[src/rtl/i2c_types_pkg.sv]
// rtl/i2c_types_pkg.sv - shared I2C types: transfer direction and target FSM states
`timescale 1ns/1ps
package i2c_types_pkg;

    localparam logic I2C_RW_READ = 1'b1;

    typedef enum logic {
        I2C_OP_WRITE = 1'b0,
        I2C_OP_READ  = I2C_RW_READ
    } i2c_op_t;

    typedef enum logic [2:0] {
        S_IDLE,
        S_ADDR,
        S_ADDR_ACK,
        S_WR_DATA,
        S_WR_ACK,
        S_RD_DATA,
        S_RD_ACK,
        S_IGNORE
    } i2c_slv_state_t;

endpackage

[src/rtl/i2c_bus_sync.sv]
// rtl/i2c_bus_sync.sv - SCL/SDA synchronizer with edge and START/STOP detection
`timescale 1ns/1ps
module i2c_bus_sync #(
    parameter int SYNC_STAGES = 2
) (
    input  logic clk_i,
    input  logic rst_i,
    input  logic scl_i,
    input  logic sda_i,
    output logic scl_rise,
    output logic scl_fall,
    output logic start_det,
    output logic stop_det,
    output logic sda_s
);

    logic [SYNC_STAGES-1:0] scl_sr;
    logic [SYNC_STAGES-1:0] sda_sr;
    logic                   scl_s;
    logic                   scl_d;
    logic                   sda_d;

    // Flops reset to the idle-bus level so leaving reset never fakes an edge
    always_ff @(posedge clk_i) begin
        if (!rst_i) begin
            scl_sr <= '1;
            sda_sr <= '1;
            scl_d  <= 1'b1;
            sda_d  <= 1'b1;
        end else begin
            scl_sr <= {scl_sr[SYNC_STAGES-2:0], scl_i};
            sda_sr <= {sda_sr[SYNC_STAGES-2:0], sda_i};
            scl_d  <= scl_s;
            sda_d  <= sda_s;
        end
    end

    assign scl_s     = scl_sr[SYNC_STAGES-1];
    assign sda_s     = sda_sr[SYNC_STAGES-1];
    assign scl_rise  = scl_s & ~scl_d;
    assign scl_fall  = ~scl_s & scl_d;
    assign start_det = scl_s & sda_d & ~sda_s;
    assign stop_det  = scl_s & ~sda_d & sda_s;

endmodule

[src/rtl/i2c_slave_responder.sv]
// rtl/i2c_slave_responder.sv - I2C target: fixed-address match, write sink and read source
`timescale 1ns/1ps
module i2c_slave_responder
    import i2c_types_pkg::*;
#(
    parameter int                        I2C_ADDR_WIDTH = 7,
    parameter int                        I2C_DATA_WIDTH = 8,
    parameter logic [I2C_ADDR_WIDTH-1:0] SLAVE_ADDR     = 7'h22,
    parameter int                        SYNC_STAGES    = 2
) (
    input  logic                      clk_i,
    input  logic                      rst_i,
    input  logic                      scl_i,
    input  logic                      sda_i,
    output logic                      sda_o,
    output logic [I2C_DATA_WIDTH-1:0] rx_data_o,
    output logic                      rx_valid_o,
    output logic                      tx_req_o,
    input  logic [I2C_DATA_WIDTH-1:0] tx_data_i,
    output logic                      op_o,
    output logic                      busy_o,
    output logic                      stop_o
);

    localparam int DW = I2C_DATA_WIDTH;

    logic scl_rise, scl_fall, start_det, stop_det, sda_s;

    i2c_bus_sync #(.SYNC_STAGES(SYNC_STAGES)) u_sync (
        .clk_i     (clk_i),
        .rst_i     (rst_i),
        .scl_i     (scl_i),
        .sda_i     (sda_i),
        .scl_rise  (scl_rise),
        .scl_fall  (scl_fall),
        .start_det (start_det),
        .stop_det  (stop_det),
        .sda_s     (sda_s)
    );

    i2c_slv_state_t state, state_n;
    i2c_op_t        op, op_n;
    logic [2:0]     bit_cnt, bit_cnt_n;
    logic [DW-1:0]  shreg, shreg_n, rx_data, rx_data_n, shift_in;
    logic           sda_drv, sda_drv_n, rx_pend, rx_pend_n, rx_valid, rx_valid_n;
    logic           tx_req, tx_req_n, busy, busy_n, stop_p, stop_n;

    assign shift_in = {shreg[DW-2:0], sda_s};

    always_ff @(posedge clk_i) begin
        if (!rst_i) begin
            state    <= S_IDLE;
            op       <= I2C_OP_WRITE;
            bit_cnt  <= '0;
            shreg    <= '0;
            rx_data  <= '0;
            sda_drv  <= 1'b1;
            rx_pend  <= 1'b0;
            rx_valid <= 1'b0;
            tx_req   <= 1'b0;
            busy     <= 1'b0;
            stop_p   <= 1'b0;
        end else begin
            state    <= state_n;
            op       <= op_n;
            bit_cnt  <= bit_cnt_n;
            shreg    <= shreg_n;
            rx_data  <= rx_data_n;
            sda_drv  <= sda_drv_n;
            rx_pend  <= rx_pend_n;
            rx_valid <= rx_valid_n;
            tx_req   <= tx_req_n;
            busy     <= busy_n;
            stop_p   <= stop_n;
        end
    end

    // In the ACK states sda_drv doubles as the phase flag: 1 = ACK not yet driven
    always_comb begin
        state_n    = state;
        op_n       = op;
        bit_cnt_n  = bit_cnt;
        shreg_n    = shreg;
        rx_data_n  = rx_data;
        sda_drv_n  = sda_drv;
        busy_n     = busy;
        rx_pend_n  = 1'b0;
        rx_valid_n = rx_pend;
        tx_req_n   = 1'b0;
        stop_n     = 1'b0;
        if (stop_det) begin
            state_n   = S_IDLE;
            sda_drv_n = 1'b1;
            busy_n    = 1'b0;
            stop_n    = 1'b1;
            bit_cnt_n = '0;
        end else if (start_det) begin
            state_n   = S_ADDR;
            sda_drv_n = 1'b1;
            busy_n    = 1'b0;
            bit_cnt_n = '0;
            shreg_n   = '0;
        end else begin
            unique case (state)
                S_IDLE: ;
                S_ADDR: begin
                    if (scl_rise) begin
                        shreg_n   = shift_in;
                        bit_cnt_n = bit_cnt + 3'd1;
                        if (bit_cnt == 3'd7) begin
                            if (shreg[I2C_ADDR_WIDTH-1:0] == SLAVE_ADDR) begin
                                state_n = S_ADDR_ACK;
                                op_n    = i2c_op_t'(sda_s);
                                busy_n  = 1'b1;
                            end else begin
                                state_n = S_IGNORE;
                            end
                        end
                    end
                end
                S_ADDR_ACK: begin
                    if (scl_rise && !sda_drv && op == I2C_OP_READ)
                        tx_req_n = 1'b1;
                    if (scl_fall) begin
                        if (sda_drv) begin
                            sda_drv_n = 1'b0;
                        end else if (op == I2C_OP_READ) begin
                            sda_drv_n = tx_data_i[DW-1];
                            shreg_n   = {tx_data_i[DW-2:0], 1'b0};
                            state_n   = S_RD_DATA;
                        end else begin
                            sda_drv_n = 1'b1;
                            state_n   = S_WR_DATA;
                        end
                    end
                end
                S_WR_DATA: begin
                    if (scl_rise) begin
                        shreg_n   = shift_in;
                        bit_cnt_n = bit_cnt + 3'd1;
                        if (bit_cnt == 3'd7) begin
                            rx_data_n = shift_in;
                            rx_pend_n = 1'b1;
                            state_n   = S_WR_ACK;
                        end
                    end
                end
                S_WR_ACK: begin
                    if (scl_fall) begin
                        if (sda_drv) begin
                            sda_drv_n = 1'b0;
                        end else begin
                            sda_drv_n = 1'b1;
                            state_n   = S_WR_DATA;
                        end
                    end
                end
                S_RD_DATA: begin
                    // bit_cnt counts rises; the fall after it wraps to 0 ends the byte
                    if (scl_rise) begin
                        bit_cnt_n = bit_cnt + 3'd1;
                    end else if (scl_fall) begin
                        if (bit_cnt == 3'd0) begin
                            sda_drv_n = 1'b1;
                            state_n   = S_RD_ACK;
                        end else begin
                            sda_drv_n = shreg[DW-1];
                            shreg_n   = {shreg[DW-2:0], 1'b0};
                        end
                    end
                end
                S_RD_ACK: begin
                    if (scl_rise) begin
                        if (sda_s) begin
                            busy_n  = 1'b0;
                            state_n = S_IGNORE;
                        end else begin
                            tx_req_n = 1'b1;
                        end
                    end else if (scl_fall) begin
                        sda_drv_n = tx_data_i[DW-1];
                        shreg_n   = {tx_data_i[DW-2:0], 1'b0};
                        bit_cnt_n = '0;
                        state_n   = S_RD_DATA;
                    end
                end
                S_IGNORE: sda_drv_n = 1'b1;
                default:  state_n = S_IDLE;
            endcase
        end
    end

    assign sda_o      = sda_drv;
    assign rx_data_o  = rx_data;
    assign rx_valid_o = rx_valid;
    assign tx_req_o   = tx_req;
    assign op_o       = op;
    assign busy_o     = busy;
    assign stop_o     = stop_p;

endmodule
[config.mk]
export PLATFORM = asap7
export DESIGN_NAME = i2c_slave_responder
export DESIGN_NICKNAME = d
export VERILOG_FILES = /design/src/rtl/i2c_types_pkg.sv /design/src/rtl/i2c_bus_sync.sv /design/src/rtl/i2c_slave_responder.sv
export SDC_FILE = /design/constraint.sdc
export NUM_CORES = 1
export LEC_CHECK = 0
export ABC_AREA = 1
export ABC_CLOCK_PERIOD_IN_PS = 404
export BUFFER_PORTS_ARGS = -buffer_cell BUFx2_ASAP7_75t_R
export CAP_MARGIN = 0
export CORE_ASPECT_RATIO = 1.25
export CORE_MARGIN = 3
export CORE_UTILIZATION = 65
export CORNER = BC
export DETAILED_ROUTE_END_ITERATION = 6
export PLACE_DENSITY = 0.93
export SYNTH_ARGS = -nofsm -noshare
export SYNTH_HDL_FRONTEND = slang
export SYNTH_SLANG_ARGS = --single-unit
[constraint.sdc]
# times in ps, capacitances in fF
create_clock -name clk_i -period 404 [get_ports clk_i]
set_input_delay 20.2 -clock clk_i [delete_from_list [all_inputs] [get_ports clk_i]]
set_output_delay 20.2 -clock clk_i [all_outputs]
set_load 1 [all_outputs]
==> impl_metrics.py, run 1 <==
metrics = {
    "synthesis": {
        "synth_compound_area_share_pct": 26.9,
        "yosys-top-cells-count": "INVx1, DFFHQNx1, NOR2x1",
        "yosys.area_share.adder_pct": 0,
        "synthDistinctLibCells": 31,
        "synth_comb_area_leader": "simple AND/OR/NAND/NOR gates",
        "synth_xor_area_share_pct": 0.436,
        "synth-seq-cells": 35,
        "yosys.area.top_type_share_pct": 27.7,
        "yosysWarnings": 1,
        "postSynthAreaPerCell_um2": 0.123,
        "synthesis.area_um2": 36.8,
        "ys_seq_area_share_pct": 27.7,
        "synth_top_cell_by_area": "DFFHQNx1",
        "synth_area_leaders": "DFFHQNx1, NAND3x1, NOR2x1",
        "synth-main-ff-cell": "DFFHQNx1",
        "synth_nets": 311,
        "synth-simple-area-share_pct": 35.0,
        "ys_async_sr_fraction_pct": 0,
        "netlist_instances": 299,
        "yosysMostFrequentCell": "INVx1",
    },
    "timing": {
        "finalHoldViolations": 0,
        "fmax_mhz": 3560,
        "period_minus_slack_ps": 281,
        "drv_slew": 0,
        "setup_tns_ps": 0,
        "rsz0062_at_grt": "no",
        "tightest_slew_ps": 166,
        "slew-limit-headroom_pct": 48.0,
        "setup_violations": 0,
        "final.period_utilization_pct": 69.5,
        "finClkSkew_ps": 4.28,
    },
    "layout": {
        "utilization_pct": 75.0,
        "multi_input_area_um2": 22.9,
        "diodes": 0,
        "drive_above_1_share_pct": 23.3,
        "stdcell_area_um2": 40.7,
        "regArea_um2": 10.2,
        "area_delta_synth_final_pct": 10.6,
        "num-nets-final": 333,
        "instances_no_fill": 382,
        "n_fill_cell": 262,
    },
    "setup_path": {
        "critPathLaunchType": "flop",
        "worst-setup-path-type": "flop to flop",
        "worstSetupEndpointType": "flop",
        "worstPathRequired_ps": 433,
        "regToRegEndpoint": "rx_data_o[5]$_SDFFE_PN0P_",
        "r2r_start": "state[1]$_SDFFE_PP0P_",
        "rrSetupSlack_ps": 123,
        "worstPathArrival_ps": 310,
        "reg2reg_depth": 7,
        "cp_max_fo": 16,
    },
    "global_route": {
        "grt_pass1_vias": 2474,
        "grt-ovfl-total": 0,
        "grt_max_degree": 22,
        "grt_usage_pct": 4.77,
        "grt_pass1_wl_um": 1150,
    },
    "power_and_ir_drop": {
        "power.density_nw_per_um2": 17300,
        "total_power_uw": 704,
        "p_leak_uw": 0.0250,
        "ir_drop_mv": 3.93,
    },
    "hold_path": {
        "min_path_cells": 3,
        "hold_class": "input pin to flop",
        "worstHoldEndpoint": "u_sync.sda_sr[1]$_SDFF_PN1_",
        "hp-start": "rst_i",
    },
    "placement": {
        "portBuffers": 25,
        "gp_congestion": 0.527,
        "placed_cells": 371,
        "placed_cell_area_um2": 39.1,
        "dpl.hpwl_um": 573,
    },
    "run": {
        "drv_cap": 0,
    },
    "clock_network": {
        "cts_tree": "built",
        "cts-resized-gates": 0,
        "cts_made_buffers": 5,
        "clkLatencyLatePin_ps": 41,
        "max-clock-path-buffers": 2,
        "root_buffer": "BUFx2",
        "htreeDepth": 2,
        "clkSlewWorstSetupHoldPaths_ps": 30,
        "cts_setup_buffers": 0,
        "cts.sinks": 35,
    },
    "outcome": {
        "outcome": "complete, no violations",
    },
    "detailed_routing": {
        "vias": 2545,
        "wl_per_cell_um": 1.90,
        "wirelength_um": 725,
        "drtIter0Drc": 104,
        "vias_per_cell": 6.66,
        "drtAntennaViolNets": 0,
        "dr.pass1.iters": 4,
        "drc": 0,
    },
    "floorplanning": {
        "design.die.area_um2": 183,
        "core_area_um2": 54.2,
        "die_h_um": 14.4,
        "row_count": 30,
        "initial_core_util_pct": 67.8,
        "ios": 26,
        "fp.dieW_um": 12.7,
    },
}
==> per-stage QoR <==
step,hold slack [ps],worst slack (ps)
3_5_place_dp,31.3,132
6_report,0.413,123
5_1_grt,1.29,109
3_3_place_gp,30.6,134
2_1_floorplan,25.4,198
4_1_cts,0.296,123
==> placed cells by master, fill, tap and decap left out <==
cell / count
BUFx2: 33
NOR2x2: 3
OR2x2: 4
AND2x2: 4
NOR3x2: 1
DFFHQNx1: 35
OR3x1: 1
NAND2x1: 31
NAND3x1: 23
INVx8: 1
AND3x1: 9
AOI21x1: 24
INVx1: 40
AOI22x1: 7
OAI22x1: 1
NOR2x1: 34
OR4x2: 2
OAI21x1: 19
AOI211x1: 8
BUFx3: 1
NOR3x1: 3
OA211x2: 1
NAND2x2: 2
XNOR2x2: 1
INVx6: 2
OA21x2: 13
BUFx24: 2
AND4x1: 2
INVx2: 5
AO21x1: 10
==> registers in the layout, indices dropped and copies added (netlist names), 2 cells and up <==
| name | cells |
|---|---|
| bit_cnt | 3 |
| rx_data_o | 8 |
| u_sync.sda_sr | 2 |
| shreg | 8 |
| u_sync.scl_sr | 2 |
| state | 3 |
==> power by group <==
part,total (uW),internal (uW),leakage (uW),switching [uW]
sequential,194,157,0.00553,37.1
combinational,370,135,0.0183,235
clock,139,85.1,0.00123,54.0
total,704,377,0.0250,326
==> how the worst max path moves through the flow <==
stage / depth (start not counted) / endpoint / slack (ps) / start
detailed placement: 6 / rx_data_o[7]$_SDFFE_PN0P_ / 132 / state[1]$_SDFFE_PP0P_
CTS: 7 / rx_data_o[6]$_SDFFE_PN0P_ / 123 / state[1]$_SDFFE_PP0P_
floorplan: 10 / shreg[0]$_SDFFE_PN0P_ / 198 / u_sync.scl_sr[1]$_SDFF_PN1_
finish: 7 / rx_data_o[5]$_SDFFE_PN0P_ / 123 / state[1]$_SDFFE_PP0P_
global route: 7 / rx_data_o[6]$_SDFFE_PN0P_ / 109 / state[1]$_SDFFE_PP0P_
global placement: 6 / rx_data_o[7]$_SDFFE_PN0P_ / 134 / state[1]$_SDFFE_PP0P_
==> critical path, stage by stage, from the launching register on <==
cell and delay [ps]:
DFFHQNx1 88, NOR2x1 42, NAND2x1 19, INVx1 12, AND3x1 17, NAND2x1 54, NOR2x1 19, AOI211x1 13
==> cells by family after synthesis <==
logic type             after synthesis
AO/OA/AOI/OAI                       83
flip-flops                          35
AND/OR/NAND/NOR                    119
buffers and inverters               61
XOR/XNOR                             1
==> what timing repair did <==
action,4_1_cts,5_1_grt
endpoints found under the setup margin,0,0
endpoints found under the hold margin,8,0
hold buffers,3,0
==> metal layers <==
layer | vias to the layer above | routed length, um | track usage (%)
M7 | - | 0 | 0
M6 | 0 | 0 | 0
M5 | 0 | 26 | 1.60
M4 | 19 | 79 | 2.23
M3 | 137 | 383 | 10.1
M2 | 1366 | 236 | 9.08
M1 | 1023 | - | -
==> cell type report <==
type                            instances  share of cell area, %
Inverter                               47                   5.66
Tap cell                               60                   4.30
Timing Repair Buffer                   29                   5.23
Clock buffer                            7                   3.05
Sequential cell                        35                   25.1
Multi-Input combinational cell        203                   56.4
Clock inverter                          1                  0.287
(Power assumes the default switching activity.)
==> run 2, diff against run 1 <==
Settings changed: ABC_AREA 1 to 0, ABC_CLOCK_PERIOD_IN_PS 404 to 270, CORE_UTILIZATION 65 to 59, PLACE_DENSITY 0.93 to 0.87.
Clock period 404 ps to 270 ps, I/O delays scaled along.
==> run 2 against run 1 <==
Cell area shrank 14%. Maximum frequency up 20%. Count of clock-buffer cells in the layout down 2. Die area down 3.6%. Synthesized cell count decreased by 12%. Clock skew down 0.68 ps. Final cell count down 8.4%. Worst setup slack got worse by 87 ps. Global-route usage decreased by 0.17 points. Clock power is 18% lower.
==> impl_metrics.py, run 2 <==
metrics = {
    "timing": {
        "finalHoldViolations": 0,
        "fmax_mhz": 4280,
        "drv_slew": 0,
        "fin_ws_ps": 36.5,
        "slew-limit-headroom_pct": 77.0,
        "setup_tns_ps": 0,
        "tightest_slew_ps": 73.6,
        "period_minus_slack_ps": 233,
        "setup_violations": 0,
        "final.period_utilization_pct": 86.5,
        "finClkSkew_ps": 3.60,
        "rsz0062_at_grt": "no",
    },
    "floorplanning": {
        "core_area_um2": 50.7,
        "fp.dieW_um": 12.5,
        "design.die.area_um2": 177,
        "row_count": 29,
        "die_h_um": 14.1,
        "ios": 26,
        "initial_core_util_pct": 61.6,
    },
    "clock_network": {
        "root_buffer": "BUFx2",
        "cts_tree": "built",
        "cts-resized-gates": 0,
        "clkSlewWorstSetupHoldPaths_ps": 29,
        "htreeDepth": 2,
        "clkLatencyLatePin_ps": 40,
        "cts_made_buffers": 5,
        "holdBufCountCts": 5,
        "cts_setup_buffers": 0,
        "cts.sinks": 35,
        "max-clock-path-buffers": 2,
    },
    "layout": {
        "area_delta_synth_final_pct": 11.5,
        "diodes": 0,
        "drive_above_1_share_pct": 35.6,
        "n_fill_cell": 270,
        "regArea_um2": 10.2,
        "final_cell_mix": "DFFHQNx1, BUFx2, INVx1, AO21x1, AND3x1",
        "num-nets-final": 303,
        "multi_input_area_um2": 17.9,
    },
    "setup_path": {
        "worstPathArrival_ps": 266,
        "worstPathRequired_ps": 302,
        "regToRegEndpoint": "shreg[0]$_SDFFE_PN0P_",
        "reg2reg_depth": 6,
        "rrSetupSlack_ps": 37,
        "worst-setup-path-type": "flop to flop",
        "worstSetupEndpointType": "flop",
        "critPathLaunchType": "flop",
        "cp-endpoint": "shreg[0]$_SDFFE_PN0P_",
        "r2r_start": "state[1]$_SDFFE_PP0P_",
        "cp_max_fo": 18,
        "worstSetupStartpoint": "state[1]$_SDFFE_PP0P_",
    },
    "synthesis": {
        "ys_seq_area_share_pct": 32.6,
        "synth-main-ff-cell": "DFFHQNx1",
        "synth_nets": 276,
        "synth-simple-area-share_pct": 29.1,
        "synth_comb_area_leader": "simple AND/OR/NAND/NOR gates",
        "postSynthAreaPerCell_um2": 0.118,
        "yosysMostFrequentCell": "DFFHQNx1",
        "synth_area_leaders": "DFFHQNx1, AO21x1, AND3x1",
        "synth-seq-cells": 35,
        "yosys.area_share.adder_pct": 0,
        "ys_async_sr_fraction_pct": 0,
        "yosys.area.top_type_share_pct": 32.6,
        "yosysWarnings": 1,
        "synth_top_cell_by_area": "DFFHQNx1",
        "synth_xor_area_share_pct": 1.03,
        "synthDistinctLibCells": 35,
        "synth_compound_area_share_pct": 26.9,
        "yosys-top-cells-count": "DFFHQNx1, INVx1, AO21x1",
        "netlist_instances": 264,
        "synthesis.area_um2": 31.3,
    },
    "global_route": {
        "grt_pass1_wl_um": 1060,
        "grt_usage_pct": 4.60,
        "grt-ovfl-total": 0,
        "grt_pass1_vias": 2235,
        "grt_max_degree": 25,
    },
    "detailed_routing": {
        "wl_per_cell_um": 1.93,
        "drc": 0,
        "dr.pass1.iters": 5,
        "m4_length_um": 89,
        "vias_per_cell": 7.09,
        "wirelength_um": 675,
        "vias": 2482,
        "m3WireLength_um": 351,
        "drtIter0Drc": 54,
        "wl_m2_um": 209,
        "drtAntennaViolNets": 0,
    },
    "placement": {
        "portBuffers": 25,
        "gp_congestion": 0.520,
        "dp_slack_ps": 39.7,
        "dpl.hpwl_um": 517,
    },
    "power_and_ir_drop": {
        "ir_drop_mv": 2.35,
        "p_leak_uw": 0.0238,
        "power.density_nw_per_um2": 10100,
    },
    "hold_path": {
        "min_path_cells": 4,
        "hold_class": "input pin to flop",
    },
    "run": {
        "drv_cap": 0,
    },
    "outcome": {
        "outcome": "complete, no violations",
    },
}
## run 2: cell types whose count changed in the layout (fill, tap and decap cells not counted), sizes merged, moves of 10 or more
| cell | delta |
|---|---|
| INV | -12 |
| AND2 | +10 |
| AOI21 | -23 |
| AND3 | +13 |
| OA211 | +13 |
| NAND3 | -22 |
| NOR2 | -28 |
| AO21 | +27 |
| AND4 | +11 |
| OAI21 | -17 |
| NAND2 | -13 |
## run 2: layer usage
metal	up-vias	GRT usage (%)	part of all wire [%]
M3	182	9.95	52
M5	2	1.51	3.6
M6	0	0	0
M1	981	-	-
M7	-	0	0
M4	19	2.62	13
M2	1298	8.18	31
## run 2: area by class of cell
| cell class | instances | share of cell area (%) |
|---|---|---|
| clock buffers | 5 | 1.05 |
| clock inverters | 3 | 0.836 |
| well taps | 58 | 4.85 |
| repair buffers | 38 | 8.28 |
| multi-input cells | 178 | 51.2 |
| inverters | 33 | 4.52 |
| flip-flops and latches | 35 | 29.3 |
## run 2: worst min-delay path by stage
stage | start | to | slack (ps)
CTS | scl_i | u_sync.scl_sr[0]$_SDFF_PN1_ | 8
global placement | sda_i | u_sync.sda_sr[0]$_SDFF_PN1_ | 30
finish | scl_i | u_sync.scl_sr[0]$_SDFF_PN1_ | 8
global route | scl_i | u_sync.scl_sr[0]$_SDFF_PN1_ | 6
floorplan | scl_i | u_sync.scl_sr[0]$_SDFF_PN1_ | 18
detailed placement | scl_i | u_sync.scl_sr[0]$_SDFF_PN1_ | 30
## run 2: power by group
part	internal, uW	switching (uW)	leakage [uW]
Sequential	198	2.59	0.00553
Clock	34.4	79.9	0.000446
Combinational	17.3	22.1	0.0179
Total	249	105	0.0238
## run 2: worst max-delay path, stage by stage, from the launching register on
cell	delay [ps]
DFFHQNx1	57
BUFx3	34
OR2x2	26
OA211x2	23
AO32x1	40
NAND2x2	24
AO21x2	18
## run 2: cell families (layout without fill, tap and decap cells)
group           count (synthesis)  after routing
compound gates                 78             78
xor+xnor                        2              2
buf+inv                        51             79
flops                          35             35
simple gates                   98             98
## run 2: through the flow
step,power [uW],hold WS [ps],std cells,util [%],area [um2]
final,354,8.36,350,68.7,34.9
after CTS,354,7.60,350,68.7,34.9
after global placement,245,29.6,337,66.7,33.9
after floorplan,239,18.1,264,-,31.3
after global routing,362,6.00,350,68.7,34.9
after detailed placement,246,29.8,337,66.7,33.9
==> run 3, diff against run 2 <==
Settings changed: ABC_AREA 0 to 1, CORE_UTILIZATION 59 to 60, GPL_TIMING_DRIVEN from default to 0.
==> run 3 against run 2 <==
Register-to-register slack gained 7 ps. Core utilization increased by 3.3 points. Count of clock-buffer cells in the layout rose by 3. Clock power up 54%. Critical path type unchanged. Flip-flop and latch count stayed put. Wire length increased by 8.0%. Via count rose by 6.8%. Clock skew down 0.083 ps. Final cell count increased by 14%. Hold slack worse by 3.7 ps. Power rose to 2.9 times the previous value.
==> impl_metrics.py, run 3 (synthesized netlist as in run 1, its figures left out) <==
metrics = {
    "timing": {
        "finalHoldViolations": 0,
        "drv_slew": 0,
        "setup_tns_ps": 0,
        "finClkSkew_ps": 3.52,
        "period_minus_slack_ps": 227,
        "fmax_mhz": 4410,
        "hold_ws_ps": 4.65,
        "final.period_utilization_pct": 83.9,
        "slew-limit-headroom_pct": 77.4,
        "setup_violations": 0,
        "rsz0062_at_grt": "no",
        "tightest_slew_ps": 72.4,
    },
    "floorplanning": {
        "row_count": 31,
        "design.die.area_um2": 192,
        "ios": 26,
        "initial_core_util_pct": 63.1,
        "die_h_um": 14.8,
        "core_area_um2": 58.3,
        "fp.dieW_um": 13.0,
    },
    "global_route": {
        "grt_usage_pct": 4.85,
        "grt_pass1_wl_um": 1210,
        "grt-ovfl-total": 0,
        "grt_pass1_vias": 2501,
        "grt_max_degree": 12,
    },
    "layout": {
        "diodes": 0,
        "instances_no_fill": 400,
        "area_delta_synth_final_pct": 14.1,
        "final_cell_mix": "BUFx2, INVx1, DFFHQNx1, NOR2x1, NAND2x1",
        "drive_above_1_share_pct": 26.9,
        "n_fill_cell": 288,
        "num-nets-final": 349,
        "stdcell_area_um2": 42.0,
        "final_common_cell": "BUFx2",
    },
    "detailed_routing": {
        "drc": 0,
        "wl_per_cell_um": 1.82,
        "vias": 2652,
        "drtIter0Drc": 76,
        "dr.pass1.iters": 3,
        "wirelength_um": 729,
        "vias_per_cell": 6.63,
        "drtAntennaViolNets": 0,
    },
    "clock_network": {
        "htreeDepth": 2,
        "max-clock-path-buffers": 2,
        "cts_setup_buffers": 0,
        "cts-resized-gates": 0,
        "cts.sinks": 35,
        "root_buffer": "BUFx2",
        "clkLatencyLatePin_ps": 39,
        "clkSlewWorstSetupHoldPaths_ps": 26,
        "cts_made_buffers": 5,
        "cts_tree": "built",
    },
    "setup_path": {
        "critPathTopFamily": "simple AND/OR/NAND/NOR gates",
        "worst-setup-path-type": "flop to flop",
        "worstPathCellList": "BUFx6f > INVx6 > NOR2x1 > INVx2 > OAI21x1 > OAI21x1 > NOR2x2 > INVx8 > OAI21x1 > AOI21x1",
        "worstSetupEndpointType": "flop",
        "worstPathRequired_ps": 298,
        "crit_top_cell": "OAI21x1",
        "critPathLaunchType": "flop",
        "cp_max_fo": 9,
        "worst-path-buf-inv": 4,
        "max_stage_delay_ps": 41,
        "critPathSlowestCell": "DFFHQNx1",
        "worstPathArrival_ps": 254,
    },
    "outcome": {
        "outcome": "complete, no violations",
    },
    "power_and_ir_drop": {
        "p_leak_uw": 0.0263,
        "total_power_uw": 1040,
        "ir_drop_mv": 6.38,
        "power.density_nw_per_um2": 24800,
    },
    "hold_path": {
        "hold_class": "input pin to flop",
    },
    "placement": {
        "placed_cell_area_um2": 40.4,
        "gp_congestion": 0.545,
        "placed_cells": 385,
        "portBuffers": 24,
        "dpl.hpwl_um": 570,
    },
    "run": {
        "drv_cap": 0,
    },
}
run 3: cell count changes in the layout (fill, tap and decap cells not counted), sizes merged, moves of 13 or more:
cell / delta
AOI21: +23
OAI21: +17
NAND2: +13
NOR2: +28
NAND3: +22
AO21: -27
OA211: -13
AND3: -13
run 3: worst paths after layout:
kind | startpoint | end | slack [ps] | cells past startpoint
max | u_sync.scl_sr[1]$_SDFF_PN1_ | shreg[4]$_SDFFE_PN0P_ | 43 | 10
min | tx_data_i[7] | sda_o$_SDFFE_PP1P_ | 5 | 5
max reg2reg | u_sync.scl_sr[1]$_SDFF_PN1_ | shreg[4]$_SDFFE_PN0P_ | 43 | 10
min reg2reg | u_sync.sda_sr[0]$_SDFF_PN1_ | u_sync.sda_sr[1]$_SDFF_PN1_ | 31 | 1
run 3: metal layers:
metal / wire, um / GRT usage, %
M2: 235 / 9.64
M3: 374 / 9.88
M4: 95 / 2.50
M5: 24 / 1.49
M6: 0 / 0
M7: 0 / 0
run 3: final cells by class:
cell class                 instances  area, um2  share of cell area (%)
tap                               62       1.81                    4.31
buffer                            14       1.34                    3.20
inverter                          47       2.30                    5.49
clock buffer                       8       1.11                    2.64
sequential                        35       10.2                    24.3
multi-input combinational        203       22.9                    54.7
timing repair buffer              31       2.26                    5.38
run 3: repair_timing:
action                                  4_1_cts  5_1_grt
hold endpoints to repair                      8        0
endpoints found under the setup margin        0        0
hold buffers                                  7        0
run 3: per-stage QoR:
stage / utilization (%) / setup slack [ps]
2_1_floorplan: - / 64.4
3_3_place_gp: 69.2 / 50.4
3_5_place_dp: 69.2 / 46.6
4_1_cts: 72.0 / 46.2
5_1_grt: 72.0 / 35.6
6_report: 72.0 / 43.4
run 3: power breakdown:
part	internal (uW)	total, uW	switching (uW)	leakage (uW)
logic	221	616	395	0.0198
registers	235	251	16.8	0.00553
clock network	104	175	71.3	0.000946
total	560	1040	483	0.0263
run 3: tightest hold or removal path: stages:
cell     delay, ps
BUFx2           12
AOI22x1          8
AOI21x1          8
OAI21x1          9
NAND3x1          5
